**src/rtl/count_sched_pkg.sv**
```systemverilog
// count_sched_pkg: shared FSM state type, default sizing constants and id-width helper for count_job_sched
package count_sched_pkg;

    typedef enum logic [1:0] {
        IDLE   = 2'd0,
        RUN    = 2'd1,
        REPORT = 2'd2
    } state_t;

    localparam int DEF_W     = 19;
    localparam int DEF_BOUND = 200;

    function automatic int id_w(input int nreq);
        return (nreq > 1) ? $clog2(nreq) : 1;
    endfunction

endpackage

```
**src/rtl/rr_arbiter.sv**
```systemverilog
// rr_arbiter: combinational round-robin pick, searching upward from pointer+1 with wrap; pointer is held by the parent
module rr_arbiter
    import count_sched_pkg::*;
#(
    parameter int NREQ = 4,
    localparam int IW = id_w(NREQ)
) (
    input  logic [NREQ-1:0] req,
    input  logic [IW-1:0]   pointer,
    input  logic            enable,
    output logic [NREQ-1:0] grant,
    output logic [IW-1:0]   id
);

    logic [IW:0]   sum;
    logic [IW-1:0] idx;
    logic          found;

    // first requester after the pointer wins; nothing is granted while disabled
    always_comb begin
        grant = '0;
        id    = '0;
        found = 1'b0;
        sum   = '0;
        idx   = '0;
        for (int k = 1; k <= NREQ; k++) begin
            sum = {1'b0, pointer} + (IW+1)'(k);
            idx = (sum >= (IW+1)'(NREQ)) ? IW'(sum - (IW+1)'(NREQ)) : IW'(sum);
            if (enable && !found && req[idx]) begin
                found      = 1'b1;
                grant[idx] = 1'b1;
                id         = idx;
            end
        end
    end

endmodule

```
**src/rtl/count_job_sched.sv**
```systemverilog
// count_job_sched: round-robin job scheduler sharing one bounded up-counter; COUNT_JOB_ABORT_EN adds abort/done_aborted
module count_job_sched
    import count_sched_pkg::*;
#(
    parameter int NREQ          = 4,
    parameter int W             = DEF_W,
    parameter int DEFAULT_BOUND = DEF_BOUND
) (
    input  logic                    clk,
    input  logic                    rst,
    input  logic [NREQ-1:0]         req_valid,
    input  logic [NREQ*W-1:0]       req_bound,
    output logic [NREQ-1:0]         req_ready,
    input  logic                    selector,
`ifdef COUNT_JOB_ABORT_EN
    input  logic                    abort,
    output logic                    done_aborted,
`endif
    output logic                    busy,
    output logic [id_w(NREQ)-1:0]   owner,
    output logic [W-1:0]            x,
    output logic [W-1:0]            n,
    output logic [W-1:0]            m,
    output logic                    done_valid,
    output logic [id_w(NREQ)-1:0]   done_id,
    output logic [W-1:0]            done_m,
    input  logic                    done_ready
);

    localparam int IW = id_w(NREQ);

    state_t        state, nxt;
    logic [IW-1:0] ptr, win_id;
    logic [W-1:0]  win_bound, load_bound;
    logic          accept, at_bound, abort_run;

    rr_arbiter #(.NREQ(NREQ)) u_arb (
        .req     (req_valid),
        .pointer (ptr),
        .enable  (state == IDLE),
        .grant   (req_ready),
        .id      (win_id)
    );

    assign accept     = |(req_valid & req_ready);
    assign at_bound   = x >= n;
    assign load_bound = (win_bound == '0) ? W'(DEFAULT_BOUND) : win_bound;

`ifdef COUNT_JOB_ABORT_EN
    assign abort_run = (state == RUN) && abort;
`else
    assign abort_run = 1'b0;
`endif

    // select the bound carried by the granted requester
    always_comb begin
        win_bound = '0;
        for (int i = 0; i < NREQ; i++)
            if (req_ready[i]) win_bound = req_bound[i*W +: W];
    end

    // state register
    always_ff @(posedge clk or posedge rst)
        if (rst) state <= IDLE;
        else     state <= nxt;

    // next state: grant starts a job, bound or abort ends it, consumer handshake retires it
    always_comb begin
        nxt = (state == IDLE) ? (accept ? RUN : IDLE) :
              (state == RUN)  ? ((at_bound || abort_run) ? REPORT : RUN) :
                                (done_ready ? IDLE : REPORT);
    end

    // outputs derived from state and held registers
    always_comb begin
        busy       = state != IDLE;
        done_valid = state == REPORT;
        done_id    = owner;
        done_m     = m;
    end

    // counter datapath, owner and round-robin pointer
    always_ff @(posedge clk or posedge rst)
        if (rst) begin
            x     <= '0;
            m     <= '0;
            n     <= W'(DEFAULT_BOUND);
            owner <= '0;
            ptr   <= IW'(NREQ - 1);
        end else if (accept) begin
            x     <= '0;
            m     <= '0;
            n     <= load_bound;
            owner <= win_id;
            ptr   <= win_id;
        end else if (state == RUN && !at_bound && !abort_run) begin
            x <= x + W'(1);
            if (selector) m <= x;
        end

`ifdef COUNT_JOB_ABORT_EN
    // sticky abort flag for the current job, cleared by the next grant
    always_ff @(posedge clk or posedge rst)
        if (rst)            done_aborted <= 1'b0;
        else if (accept)    done_aborted <= 1'b0;
        else if (abort_run) done_aborted <= 1'b1;
`endif

endmodule
```
**config.mk**
```make
export PLATFORM = asap7
export DESIGN_NAME = count_job_sched
export DESIGN_NICKNAME = d
export VERILOG_FILES = /design/src/rtl/count_sched_pkg.sv /design/src/rtl/rr_arbiter.sv /design/src/rtl/count_job_sched.sv
export SDC_FILE = /design/constraint.sdc
export NUM_CORES = 1
export LEC_CHECK = 0
export BUFFER_PORTS_ARGS = -buffer_cell BUFx2_ASAP7_75t_R
export CAP_MARGIN = 20
export CORE_MARGIN = 1
export CORE_UTILIZATION = 50
export CORNER = WC
export CTS_CLUSTER_DIAMETER = 20
export DETAILED_ROUTE_END_ITERATION = 8
export HOLD_SLACK_MARGIN = 2.0
export PLACE_DENSITY = 0.8
export SLEW_MARGIN = 10
export SYNTH_ARGS = -nofsm -noshare
export SYNTH_HDL_FRONTEND = slang
export SYNTH_SLANG_ARGS = --single-unit
```
**constraint.sdc**
```tcl
# times in ps, capacitances in fF
create_clock -name clk -period 1030 [get_ports clk]
set_clock_uncertainty 5 [all_clocks]
set_input_delay 309 -clock clk [delete_from_list [all_inputs] [get_ports clk]]
set_output_delay 309 -clock clk [all_outputs]
set_load 2 [all_outputs]
```
# --- Word-level counts from Yosys, hierarchy flattened ---
# Cells that the tools add are included.
word_totals:
  reg_bits: 63
  input_bits: 84
  output_inout_bits: 86
  word_cells: 103
classes:
  add_sub_neg: 9
  order_cmp: 13
  n_eq_ne: 2
  muxes: 46
  bitwise: 4
  reduce_logical: 23
op_table:
  columns: ["operator", "count"]
  rows:
  - ["$mux W19", 10]
  - ["$mux W2", 12]
  - ["$add A19 B1 Y19 const B", 1]
  - ["$ge A19 B19 Y1", 1]
  - ["$logic_not A19 Y1", 1]
  - ["$mux W4", 4]
  - ["$ge A3 B3 Y1 const B", 4]
  - ["$logic_and A1 B1 Y1", 12]
  - ["$lt A2 B3 Y1 const B", 4]
  - ["$mux W1", 12]
  - ["$or A4 B4 Y4", 3]
  - ["$bmux W1 S2", 4]
  - ["$demux W1 S2", 4]
  - ["$ge A2 B1 Y1 const B", 4]
  - ["$sub A2 B1 Y2 const B", 4]
  - ["$add A2 B2 Y3 const B", 2]
  - ["$reduce_bool A2 Y1", 3]
  - ["$and A4 B4 Y4", 1]
  - ["$logic_not A1 Y1", 4]
  - ["$reduce_or A4 Y1", 1]
  - ["$add A2 B1 Y3 const B", 1]
  - ["$add A2 B3 Y3 const B", 1]
  - ["$eq A2 B1 Y1 const B", 1]
  - ["$eq A2 B2 Y1 const B", 1]
  - ["other kinds (2)", 2]

# --- Depth between registers and ports, before layout ---
# Gate-level depths: netlist of the first run.
logic_depth:
  word_depth: 25
  depth_mapped: 14
  mapped_depth_nobuf: 12

# --- Hierarchy ---
# Synthesis of the first run repeated with hierarchy kept, for this count alone.
unflattened:
  cells_unflattened: 558
  area_unflattened_um2: 70.451
modules_own_cells:
  columns: ["mod", "n_inst", "cells_per_inst", "area_per_inst_um2"]
  rows:
  - ["count_job_sched", 1, 491, 64.050]
  - ["rr_arbiter", 1, 67, 6.401]

# --- Least setup slack after synthesis of the first run ---
# No wires, ideal clock.
synth_timing:
  kind: "input to output"
  from: "input port req_valid[1]"
  to: "output port req_ready[3]"
  arrival_time_ps: 602.3
  required_time_ps: 716.0
  setup_slack_ps: 113.7
  cell_stages: 8
  cell_sequence: "INVx1 > AND4x1 > OR4x1 > AND4x1 > BUFx6f > OAI21x1 > INVx1 > BUFx3"
synth_between:
  elab_chain_len: 16
  elab_cells_between_ends: 28
  cone_classes: "mux (15); bitwise (3); reduce/logical (10)"
synth_rtl:
  columns: ["element", "line", "rtl"]
  rows:
  - ["start, declared", "count_job_sched.sv:11", "input logic [NREQ-1:0] req_valid,"]
  - ["$bmux W1 S2", "rr_arbiter.sv:29", "if (enable && !found && req[idx]) begin"]
  - ["$mux W1 (not written as such)", "rr_arbiter.sv:29", null]
  - ["$logic_and A1 B1 Y1", "rr_arbiter.sv:29", null]
  - ["$mux W1", "rr_arbiter.sv:29", null]
  - ["$logic_not A1 Y1", "rr_arbiter.sv:29", null]
  - ["$logic_and A1 B1 Y1 (2 in a row)", "rr_arbiter.sv:29", null]
  - ["$mux W1", "rr_arbiter.sv:29", null]
  - ["$logic_not A1 Y1", "rr_arbiter.sv:29", null]
  - ["$logic_and A1 B1 Y1 (2 in a row)", "rr_arbiter.sv:29", null]
  - ["$mux W1", "rr_arbiter.sv:29", null]
  - ["$logic_not A1 Y1", "rr_arbiter.sv:29", null]
  - ["$logic_and A1 B1 Y1 (2 in a row)", "rr_arbiter.sv:29", null]
  - ["$mux W4 (*)", "rr_arbiter.sv:29", null]
  - ["end, declared", "count_job_sched.sv:13", "output logic [NREQ-1:0] req_ready,"]
# Mark *: on every way between the ends. The rest lies on a longest branch, timed or not. The select of a mux whose other input is x is not followed.

# --- Worst setup path after layout of the first run ---
layout_timing:
  from: "register ptr[1]"
  to: "output port req_ready[3]"
layout_between:
  elab_chain_len: 19
  elab_cells_between_ends: 64
  cone_classes: "add/sub (8); order compare (12); mux (27); bitwise (3); reduce/logical (14)"
layout_rtl:
  columns: ["element", "line", "rtl"]
  rows:
  - ["start, declared", "count_job_sched.sv:33", "logic [IW-1:0] ptr, win_id;"]
  - ["start signal, assigned", "count_job_sched.sv:89", "ptr <= IW'(NREQ - 1);"]
  - ["start signal, assigned", "count_job_sched.sv:95", "ptr <= win_id;"]
  - ["branches (longest 18 deep; another with $add A2 B1 Y3)", null, null]
  - ["$mux W4 (*)", "rr_arbiter.sv:29", null]
# Every way passes the cells marked *. The select of a mux whose other input is x is not followed.

==> results of run 1 <==
==> metal layers <==
| layer | part of all wire | global-route usage |
|---|---|---|
| M7 | 0 | 0 |
| M5 | 0.035 | 0.0363 |
| M4 | 0.15 | 0.0547 |
| M6 | 0 | 0 |
| M2 | 0.33 | 0.221 |
| M3 | 0.48 | 0.212 |
==> worst max-delay path by stage <==
stage / start / endpoint / slack (ps)
2_1_floorplan: req_valid[1] / req_ready[3] / 114
3_3_place_gp: req_valid[3] / n[6] / 66
3_5_place_dp: req_valid[3] / n[6] / 55
4_1_cts: ptr[1] / req_ready[3] / 60
5_1_grt: ptr[1] / req_ready[3] / 23
6_report: ptr[1] / req_ready[3] / 53
==> sequential cells by signal, indices dropped and copies added (netlist names) <==
register	flops
done_m	19
done_id	2
n	19
ptr	2
state	2
x	19
==> kinds of logic after synthesis <==
| logic type | Yosys count | share of synthesized area |
|---|---|---|
| DFF | 63 | 0.379 |
| AOI/OAI and AO/OA | 152 | 0.293 |
| xor gates and xnor gates | 14 | 0.0357 |
| adders and majority gates | 3 | 0.00625 |
| other | 1 | 0.000695 |
| buffers and inverters | 132 | 0.127 |
| and+or+nand+nor | 105 | 0.157 |
==> cells in the final DEF, fill, tap and decap left out, drive strengths merged <==
cell type  instances
OAI22             16
AO32               2
NOR2               8
AND4               8
OA31               2
OA211             33
OR3               14
OR5                2
AO22              30
OR4               16
AOI21              2
AO21              34
OA21               5
AND5               6
NAND2             16
AO222              1
TIEHI             63
INV               82
OAI21             13
AO211              1
DFFASRHQN         63
AND3               8
AOI211             4
OA222              1
BUF              192
AO221              8
OR2                9
XNOR2             14
MAJ                3
AND2              18
==> worst register-to-register path: stages (launching register included) <==
cell and delay [ps]:
DFFASRHQNx1 189, INVx1 102, AND4x1 46, OR4x1 61, AND4x1 65, OAI21x1 43, INVx1 25, BUFx2 54
AO22x1 58, OR4x1 57, OR4x1 60, OR4x2 82, NAND2x2 26
==> through the flow <==
step / area, µm² / setup slack [ps] / hold WS, ps / instances / power [mW]
2_1_floorplan: 65.7 / 114 / 74.3 / 532 / 0.228
3_3_place_gp: 76.6 / 66.1 / 78.1 / 740 / 0.257
3_5_place_dp: 76.6 / 54.8 / 79.1 / 740 / 0.259
4_1_cts: 78.5 / 59.8 / 78.9 / 756 / 0.302
5_1_grt: 78.5 / 23.4 / 83.0 / 756 / 0.313
6_report: 78.5 / 53.3 / 78.4 / 756 / 0.301
==> power by group through the flow <==
stage,Clock [mW],Combinational [mW],Sequential [mW]
global placement,0,0.179,0.0774
floorplan,0,0.154,0.0735
global route,0.0451,0.191,0.0777
finish,0.0432,0.182,0.0766
CTS,0.0434,0.182,0.0765
detailed placement,0,0.182,0.0777
==> layout make-up <==
cell class / count / area (µm²) / share of cell area
Sequential cell: 63 / 23.9 / 0.304
Tie cell: 63 / 2.76 / 0.0351
Tap cell: 82 / 2.39 / 0.0305
Clock buffer: 14 / 1.69 / 0.0216
Inverter: 80 / 3.60 / 0.0459
Multi-Input combinational cell: 274 / 31.0 / 0.395
Clock inverter: 2 / 0.146 / 0.00186
Timing Repair Buffer: 178 / 13.0 / 0.166
==> flow_metrics.py, run 1 <==
metrics = {
    "run_status": {
        "status": "complete, no violations",
    },
    "clocking": {
        "clk_latency_ps": 91,
        "cts_root_buf": "BUFx4",
        "htree_levels": 3,
        "cts.sinks": 63,
        "cts_buffer_depth": 2,
        "cts_tree": "done",
        "clk_pin_slew_ps": 30,
        "cts_resized": 0,
        "postCtsSetupBuffers": 0,
        "ctsHoldBuffers": 0,
        "cts_inserted_buffers": 9,
    },
    "sta": {
        "setup_tns_ps": 0,
        "fin_crit_ps": 977,
        "rsz0062_at_grt": "false",
        "setup_viol": 0,
        "worst_slew_pin_slew_ps": 255,
        "clock.fmax_mhz": 1020,
        "hold_violations": 0,
        "final.period_utilization": 0.948,
        "slew-limit-headroom": 0.204,
        "slew_viol_final": 0,
    },
    "setup_path": {
        "path_depth": 7,
        "max_stage_delay_ps": 181,
        "r2r_cells": 12,
        "reg2reg_to": "n[7]",
        "start_kind": "flop",
        "crit_fanout": 20,
        "crit_family": "simple AND/OR/NAND/NOR gates",
        "crit_buf_inv": 3,
        "criticalPathCategory": "flop to primary output",
        "required_ps": 716,
        "reg2reg_from": "ptr[1]",
        "r2r_slack_ps": 127,
        "endpoint_kind": "primary output",
        "crit_chain": "INVx1 -> AND4x1 -> OR4x1 -> AND4x1 -> OAI21x1 -> INVx1 -> BUFx2",
        "arrival_ps": 663,
        "slowest_stage": "DFFASRHQNx1",
    },
    "cells_and_area": {
        "post-route-util": 0.634,
        "drive_above_1_share": 0.429,
        "fill_cells": 648,
        "nets": 753,
        "n_antenna_cell": 0,
        "syn2layout_area_growth_pct": 24.6,
    },
    "route": {
        "drc": 0,
        "avgViaCountPerCell": 6.94,
        "dr.pass1.iters": 4,
        "m2_length_um": 501,
        "dr_wl_m3_um": 739,
        "drt_iter0_drc": 114,
        "vias": 5244,
        "m4_length_um": 230,
        "ant_nets": 0,
        "totalWireLength_mm": 1.53,
        "wl_per_cell_um": 2.02,
    },
    "pwr": {
        "p_seq_frac": 0.254,
        "leakagePower_nw": 852,
        "power_switching_mw": 0.130,
        "power.density_mw_per_mm2": 3840,
        "p_comb_frac": 0.603,
        "p_int_mw": 0.170,
        "p_clk_frac": 0.143,
        "irDropWorstVdd_v": 0.00184,
        "switching_share": 0.432,
    },
    "logic_synthesis": {
        "synth_cell_types": 37,
        "netlist_top_cells_area": "DFFASRHQNx1 38%, AO22x1 6.3%, OA211x2 6.1%",
        "syn_area_um2": 63.0,
        "synthCells": 470,
        "ys_async_sr_fraction": 1.00,
        "ys_ff_latch": 63,
        "yosysTopAreaCell": "DFFASRHQNx1",
        "synth.most_common_cell": "INVx1",
        "synth-warning-count": 1,
        "synth_area_per_cell_um2": 0.134,
        "synth_top_area_frac": 0.379,
        "synthTopCellsByCount": "76 x INVx1, 63 x DFFASRHQNx1, 43 x BUFx2",
        "ys.flop_type": "DFFASRHQNx1",
        "ys_seq_area_frac": 0.379,
    },
    "global_routing": {
        "grt_max_degree": 45,
        "grt_first_pass_wirelength_mm": 2.41,
        "grt_usage": 0.106,
        "grt_pass1_vias": 4858,
        "grt-ovfl-total": 0,
    },
    "worst_hold_path": {
        "hold_depth": 1,
        "hold_class": "flop to flop",
        "min_to": "done_id[1]",
        "hold_path_startpoint": "done_id[1]",
    },
    "floorplanning": {
        "core_area_um2": 124,
        "start_util": 0.509,
        "dieHeight_um": 13.2,
        "dieArea_um2": 175,
        "fp-row-count": 41,
        "dieWidth_um": 13.2,
        "io_pins": 170,
    },
    "placement": {
        "place_congestion": 0.632,
        "hpwl_mm": 1.27,
        "port_buffers": 169,
    },
    "flow_run": {
        "cap_violations": 0,
    },
}
(Power assumes the default switching activity.)
==> run 2, diff against run 1 <==
BUFFER_PORTS_ARGS = default   (was -buffer_cell BUFx2_ASAP7_75t_R)
DONT_BUFFER_PORTS = 1   (was default)
PLACE_DENSITY = 0.68   (was 0.8)
==> run 2 against run 1 <==
Worst setup slack improved by 2.1 ps. Hold slack improved by 0.61 ps. Register-to-register slack improved by 18 ps. Clock power rose by 7.9%. Critical endpoint unchanged. Combinational power fell by 13%.
==> flow_metrics.py, run 2 (synthesized netlist as in run 1, its figures left out) <==
metrics = {
    "setup_path": {
        "crit_fanout": 17,
        "criticalPathCategory": "flop to primary output",
        "start_kind": "flop",
        "required_ps": 716,
        "arrival_ps": 661,
        "endpoint_kind": "primary output",
    },
    "floorplanning": {
        "fp-row-count": 41,
        "core_area_um2": 124,
        "io_pins": 170,
        "start_util": 0.509,
        "dieWidth_um": 13.2,
        "dieHeight_um": 13.2,
        "dieArea_um2": 175,
    },
    "global_routing": {
        "grt_first_pass_wirelength_mm": 2.22,
        "grt_pass1_vias": 4186,
        "grt_usage": 0.0987,
        "grt_max_degree": 42,
        "grt-ovfl-total": 0,
    },
    "pwr": {
        "irDropWorstVdd_v": 0.00154,
        "leakagePower_nw": 618,
        "power.density_mw_per_mm2": 4270,
    },
    "clocking": {
        "clk_latency_ps": 89,
        "cts_root_buf": "BUFx4",
        "cts_tree": "done",
        "cts_resized": 0,
        "cts.sinks": 63,
        "ctsHoldBuffers": 0,
        "clk_pin_slew_ps": 30,
        "cts_buffer_depth": 2,
        "htree_levels": 3,
        "postCtsSetupBuffers": 0,
        "cts_inserted_buffers": 9,
    },
    "route": {
        "dr.pass1.iters": 4,
        "totalWireLength_mm": 1.42,
        "wl_per_cell_um": 2.44,
        "ant_nets": 0,
        "drt_iter0_drc": 101,
        "avgViaCountPerCell": 7.81,
        "drc": 0,
        "vias": 4555,
    },
    "cells_and_area": {
        "post-route-util": 0.533,
        "syn2layout_area_growth_pct": 4.84,
        "drive_above_1_share": 0.232,
        "n_antenna_cell": 0,
        "nets": 580,
        "layout_commonest_cell": "INVx1",
        "layout.cells.non_filler": 583,
        "final_cell_mix": "75 x INVx1, 63 x DFFASRHQNx1, 63 x TIEHIx1",
    },
    "sta": {
        "setup_tns_ps": 0,
        "fin_crit_ps": 975,
        "clock.fmax_mhz": 1030,
        "worst_slew_pin_slew_ps": 248,
        "slew-limit-headroom": 0.225,
        "setup_viol": 0,
        "final.period_utilization": 0.946,
        "slew_viol_final": 0,
        "hold_violations": 0,
        "rsz0062_at_grt": "false",
    },
    "placement": {
        "place_congestion": 0.601,
        "placedCellCount": 567,
        "port_buffers": 0,
        "hpwl_mm": 1.16,
    },
    "run_status": {
        "status": "complete, no violations",
    },
    "flow_run": {
        "cap_violations": 0,
    },
    "worst_hold_path": {
        "hold_class": "flop to flop",
    },
}
## run 2: cell types whose count changed in the layout (fill, tap and decap cells not counted), sizes merged
cell / change
BUF: -172
INV: -1
## run 2: area by class of cell
class                           instances  area, µm²
Inverter                               80       3.60
Fill cell                             684       57.7
Tie cell                               63       2.76
Sequential cell                        63       23.9
Clock buffer                           15       1.92
Tap cell                               82       2.39
Clock inverter                          1     0.0729
Timing Repair Buffer                    5      0.365
Multi-Input combinational cell        274       31.0
## run 2: critical path, stage by stage (launching register included)
cell,delay [ps]
DFFASRHQNx1,166
INVx1,92
AND4x1,62
OR4x1,34
AND4x1,92
OAI21x1,34
INVx1,86
## run 2: path summary, 6_finish.rpt
path                       startpoint            to  slack (ps)  cells past startpoint
hold reg to reg             done_m[2]     done_m[2]          79                      1
setup reg to reg               ptr[1]          n[7]         144                     11
setup / recovery               ptr[1]  req_ready[3]          55                      6
max in group asynchronous         rst     done_m[6]         620                      2
min in group asynchronous         rst    done_m[18]         217                      1
hold / removal              done_m[2]     done_m[2]          79                      1
## run 2: routing by layer
layer / global-route usage / wire length, µm / part of all wire
M3: 0.195 / 669 / 0.47
M2: 0.203 / 482 / 0.34
M4: 0.0522 / 203 / 0.14
M6: 0 / 0 / 0
M5: 0.0368 / 68 / 0.048
M7: 0 / 0 / 0
## run 2: stage by stage
stage                     total power [mW]  hold WS (ps)  setup WS, ps  instance area [µm²]
final                                0.282          79.0          55.3                 66.0
after global routing                 0.294          81.6          30.2                 66.0
after CTS                            0.283          80.0          63.1                 66.0
after detailed placement             0.237          78.9          76.7                 64.0
after global placement               0.234          78.0          82.9                 64.0
after floorplan                      0.228          74.3           114                 65.7
## run 2: power breakdown
group | switching, mW | internal [mW] | leakage, nW
Sequential | 0.0130 | 0.0635 | 132
Clock | 0.0194 | 0.0272 | 35.2
Combinational | 0.0918 | 0.0661 | 451
==> run 3, diff against run 2 <==
PLACE_DENSITY = 0.7   (was 0.68)
clock period = 814 ps   (was 1030 ps; I/O delays follow)
==> run 3 against run 2 <==
Largest cell class unchanged. Flip-flop and latch count did not move. Clock power rose by 22%. Hold slack improved by 0.24 ps. Wire length fell by 0.14%. Sequential share of layout area fell by 1.6 points. Non-clock buffer count rose by 37. Die area did not move. Critical path type is now input port to primary output.
==> flow_metrics.py, run 3 (synthesized netlist as in run 1, its figures left out) <==
metrics = {
    "run_status": {
        "status": "complete, no violations",
    },
    "pwr": {
        "power.density_mw_per_mm2": 5500,
        "leakagePower_nw": 678,
        "p_total_mw": 0.379,
        "irDropWorstVdd_v": 0.00263,
    },
    "sta": {
        "holdWs_ps": 79.2,
        "final.period_utilization": 0.984,
        "setup_viol": 0,
        "hold_violations": 0,
        "worst_slew_pin_slew_ps": 201,
        "setup_tns_ps": 0,
        "rsz0062_at_grt": "false",
        "slew_viol_final": 0,
        "fin_crit_ps": 801,
        "clock.fmax_mhz": 1250,
        "slew-limit-headroom": 0.373,
    },
    "floorplanning": {
        "dieWidth_um": 13.2,
        "start_util": 0.509,
        "dieArea_um2": 175,
        "io_pins": 170,
        "fp-row-count": 41,
        "core_area_um2": 124,
        "dieHeight_um": 13.2,
    },
    "setup_path": {
        "max_stage_delay_ps": 67,
        "crit_chain": "INVx1 -> BUFx3 -> OAI21x1 -> AND4x2 -> OA31x2 -> OAI21x1 -> INVx2 -> BUFx3",
        "required_ps": 565,
        "slowest_stage": "AND4x2",
        "endpoint_kind": "primary output",
        "crit_fanout": 13,
        "start_kind": "input port",
        "criticalPathCategory": "input port to primary output",
        "arrival_ps": 552,
    },
    "cells_and_area": {
        "stdcell_area_um2": 69.0,
        "multi_input_area_um2": 31.1,
        "nets": 617,
        "n_antenna_cell": 0,
        "drive_above_1_share": 0.294,
        "post-route-util": 0.557,
        "syn2layout_area_growth_pct": 9.54,
        "final_cell_mix": "73 x INVx1, 63 x DFFASRHQNx1, 63 x TIEHIx1",
        "layout_commonest_cell": "INVx1",
        "register_area_um2": 23.9,
        "fill_cells": 673,
    },
    "clocking": {
        "htree_levels": 3,
        "clk_pin_slew_ps": 30,
        "cts_buffer_depth": 2,
        "ctsHoldBuffers": 0,
        "cts.sinks": 63,
        "cts_root_buf": "BUFx4",
        "clk_latency_ps": 89,
        "cts_inserted_buffers": 9,
        "cts_tree": "done",
    },
    "flow_run": {
        "cap_violations": 0,
    },
    "global_routing": {
        "grt_first_pass_wirelength_mm": 2.18,
        "grt_usage": 0.0972,
        "grt_pass1_vias": 4225,
        "grt_max_degree": 45,
        "grt-ovfl-total": 0,
    },
    "route": {
        "ant_nets": 0,
        "vias": 4743,
        "drt_iter0_drc": 102,
        "avgViaCountPerCell": 7.66,
        "wl_per_cell_um": 2.30,
        "dr.pass1.iters": 3,
        "drc": 0,
        "totalWireLength_mm": 1.42,
    },
    "placement": {
        "dpl_cell_area_um2": 66.7,
        "port_buffers": 0,
        "hpwl_mm": 1.17,
        "place_congestion": 0.618,
    },
    "worst_hold_path": {
        "hold_class": "flop to flop",
    },
}
==> run 3: repair_timing <==
action / in CTS / in global routing
setup buffers: 1 / 2
setup endpoints to repair: 4 / 4
gates resized for setup: 4 / 7
gates cloned: 0 / 0
pin swaps: 0 / 1
==> run 3: metal layers <==
metal  vias to the layer above  global-route usage  wire, µm
M7                           -                   0         0
M6                           0                   0         0
M5                           2              0.0375        63
M4                          86              0.0540       192
M3                         400               0.188       665
M2                        2552               0.202       499
M1                        1703                   -         -
==> run 3: metrics by stage <==
| step | worst slack [ps] | instances |
|---|---|---|
| floorplan | 0.229 | 532 |
| global placement | -11.8 | 601 |
| detailed placement | -20.8 | 601 |
| CTS | 0.409 | 617 |
| global route | 3.12 | 619 |
| finish | 12.8 | 619 |
==> run 3: final cells by class <==
class | count | area share
tie cells | 63 | 0.0400
well taps | 82 | 0.0347
repair buffers | 42 | 0.0482
multi-input cells | 274 | 0.451
inverters | 80 | 0.0531
clock inverters | 1 | 0.00106
flip-flops and latches | 63 | 0.346
clock buffers | 14 | 0.0262
==> run 3: critical path, delay by kind of cell <==
family / cells / cell delay (ps)
buffers and inverters: 4 / 132
AOI/OAI and AO/OA: 3 / 106
and+or+nand+nor: 1 / 67
==> run 3: worst paths after layout <==
check	start	to	slack (ps)	depth (start not counted)
worst min register to register	done_m[7]	done_m[7]	79	1
worst max-delay path	req_valid[1]	req_ready[1]	13	8
max in group asynchronous	rst	x[8]	477	2
worst max register to register	ptr[1]	n[6]	75	12
worst min-delay path	done_m[7]	done_m[7]	79	1
min in group asynchronous	rst	done_m[15]	165	1
==> run 3: power breakdown <==
part | switching (mW) | internal (mW)
Sequential | 0.0131 | 0.0804
Clock | 0.0240 | 0.0329
Combinational | 0.126 | 0.103
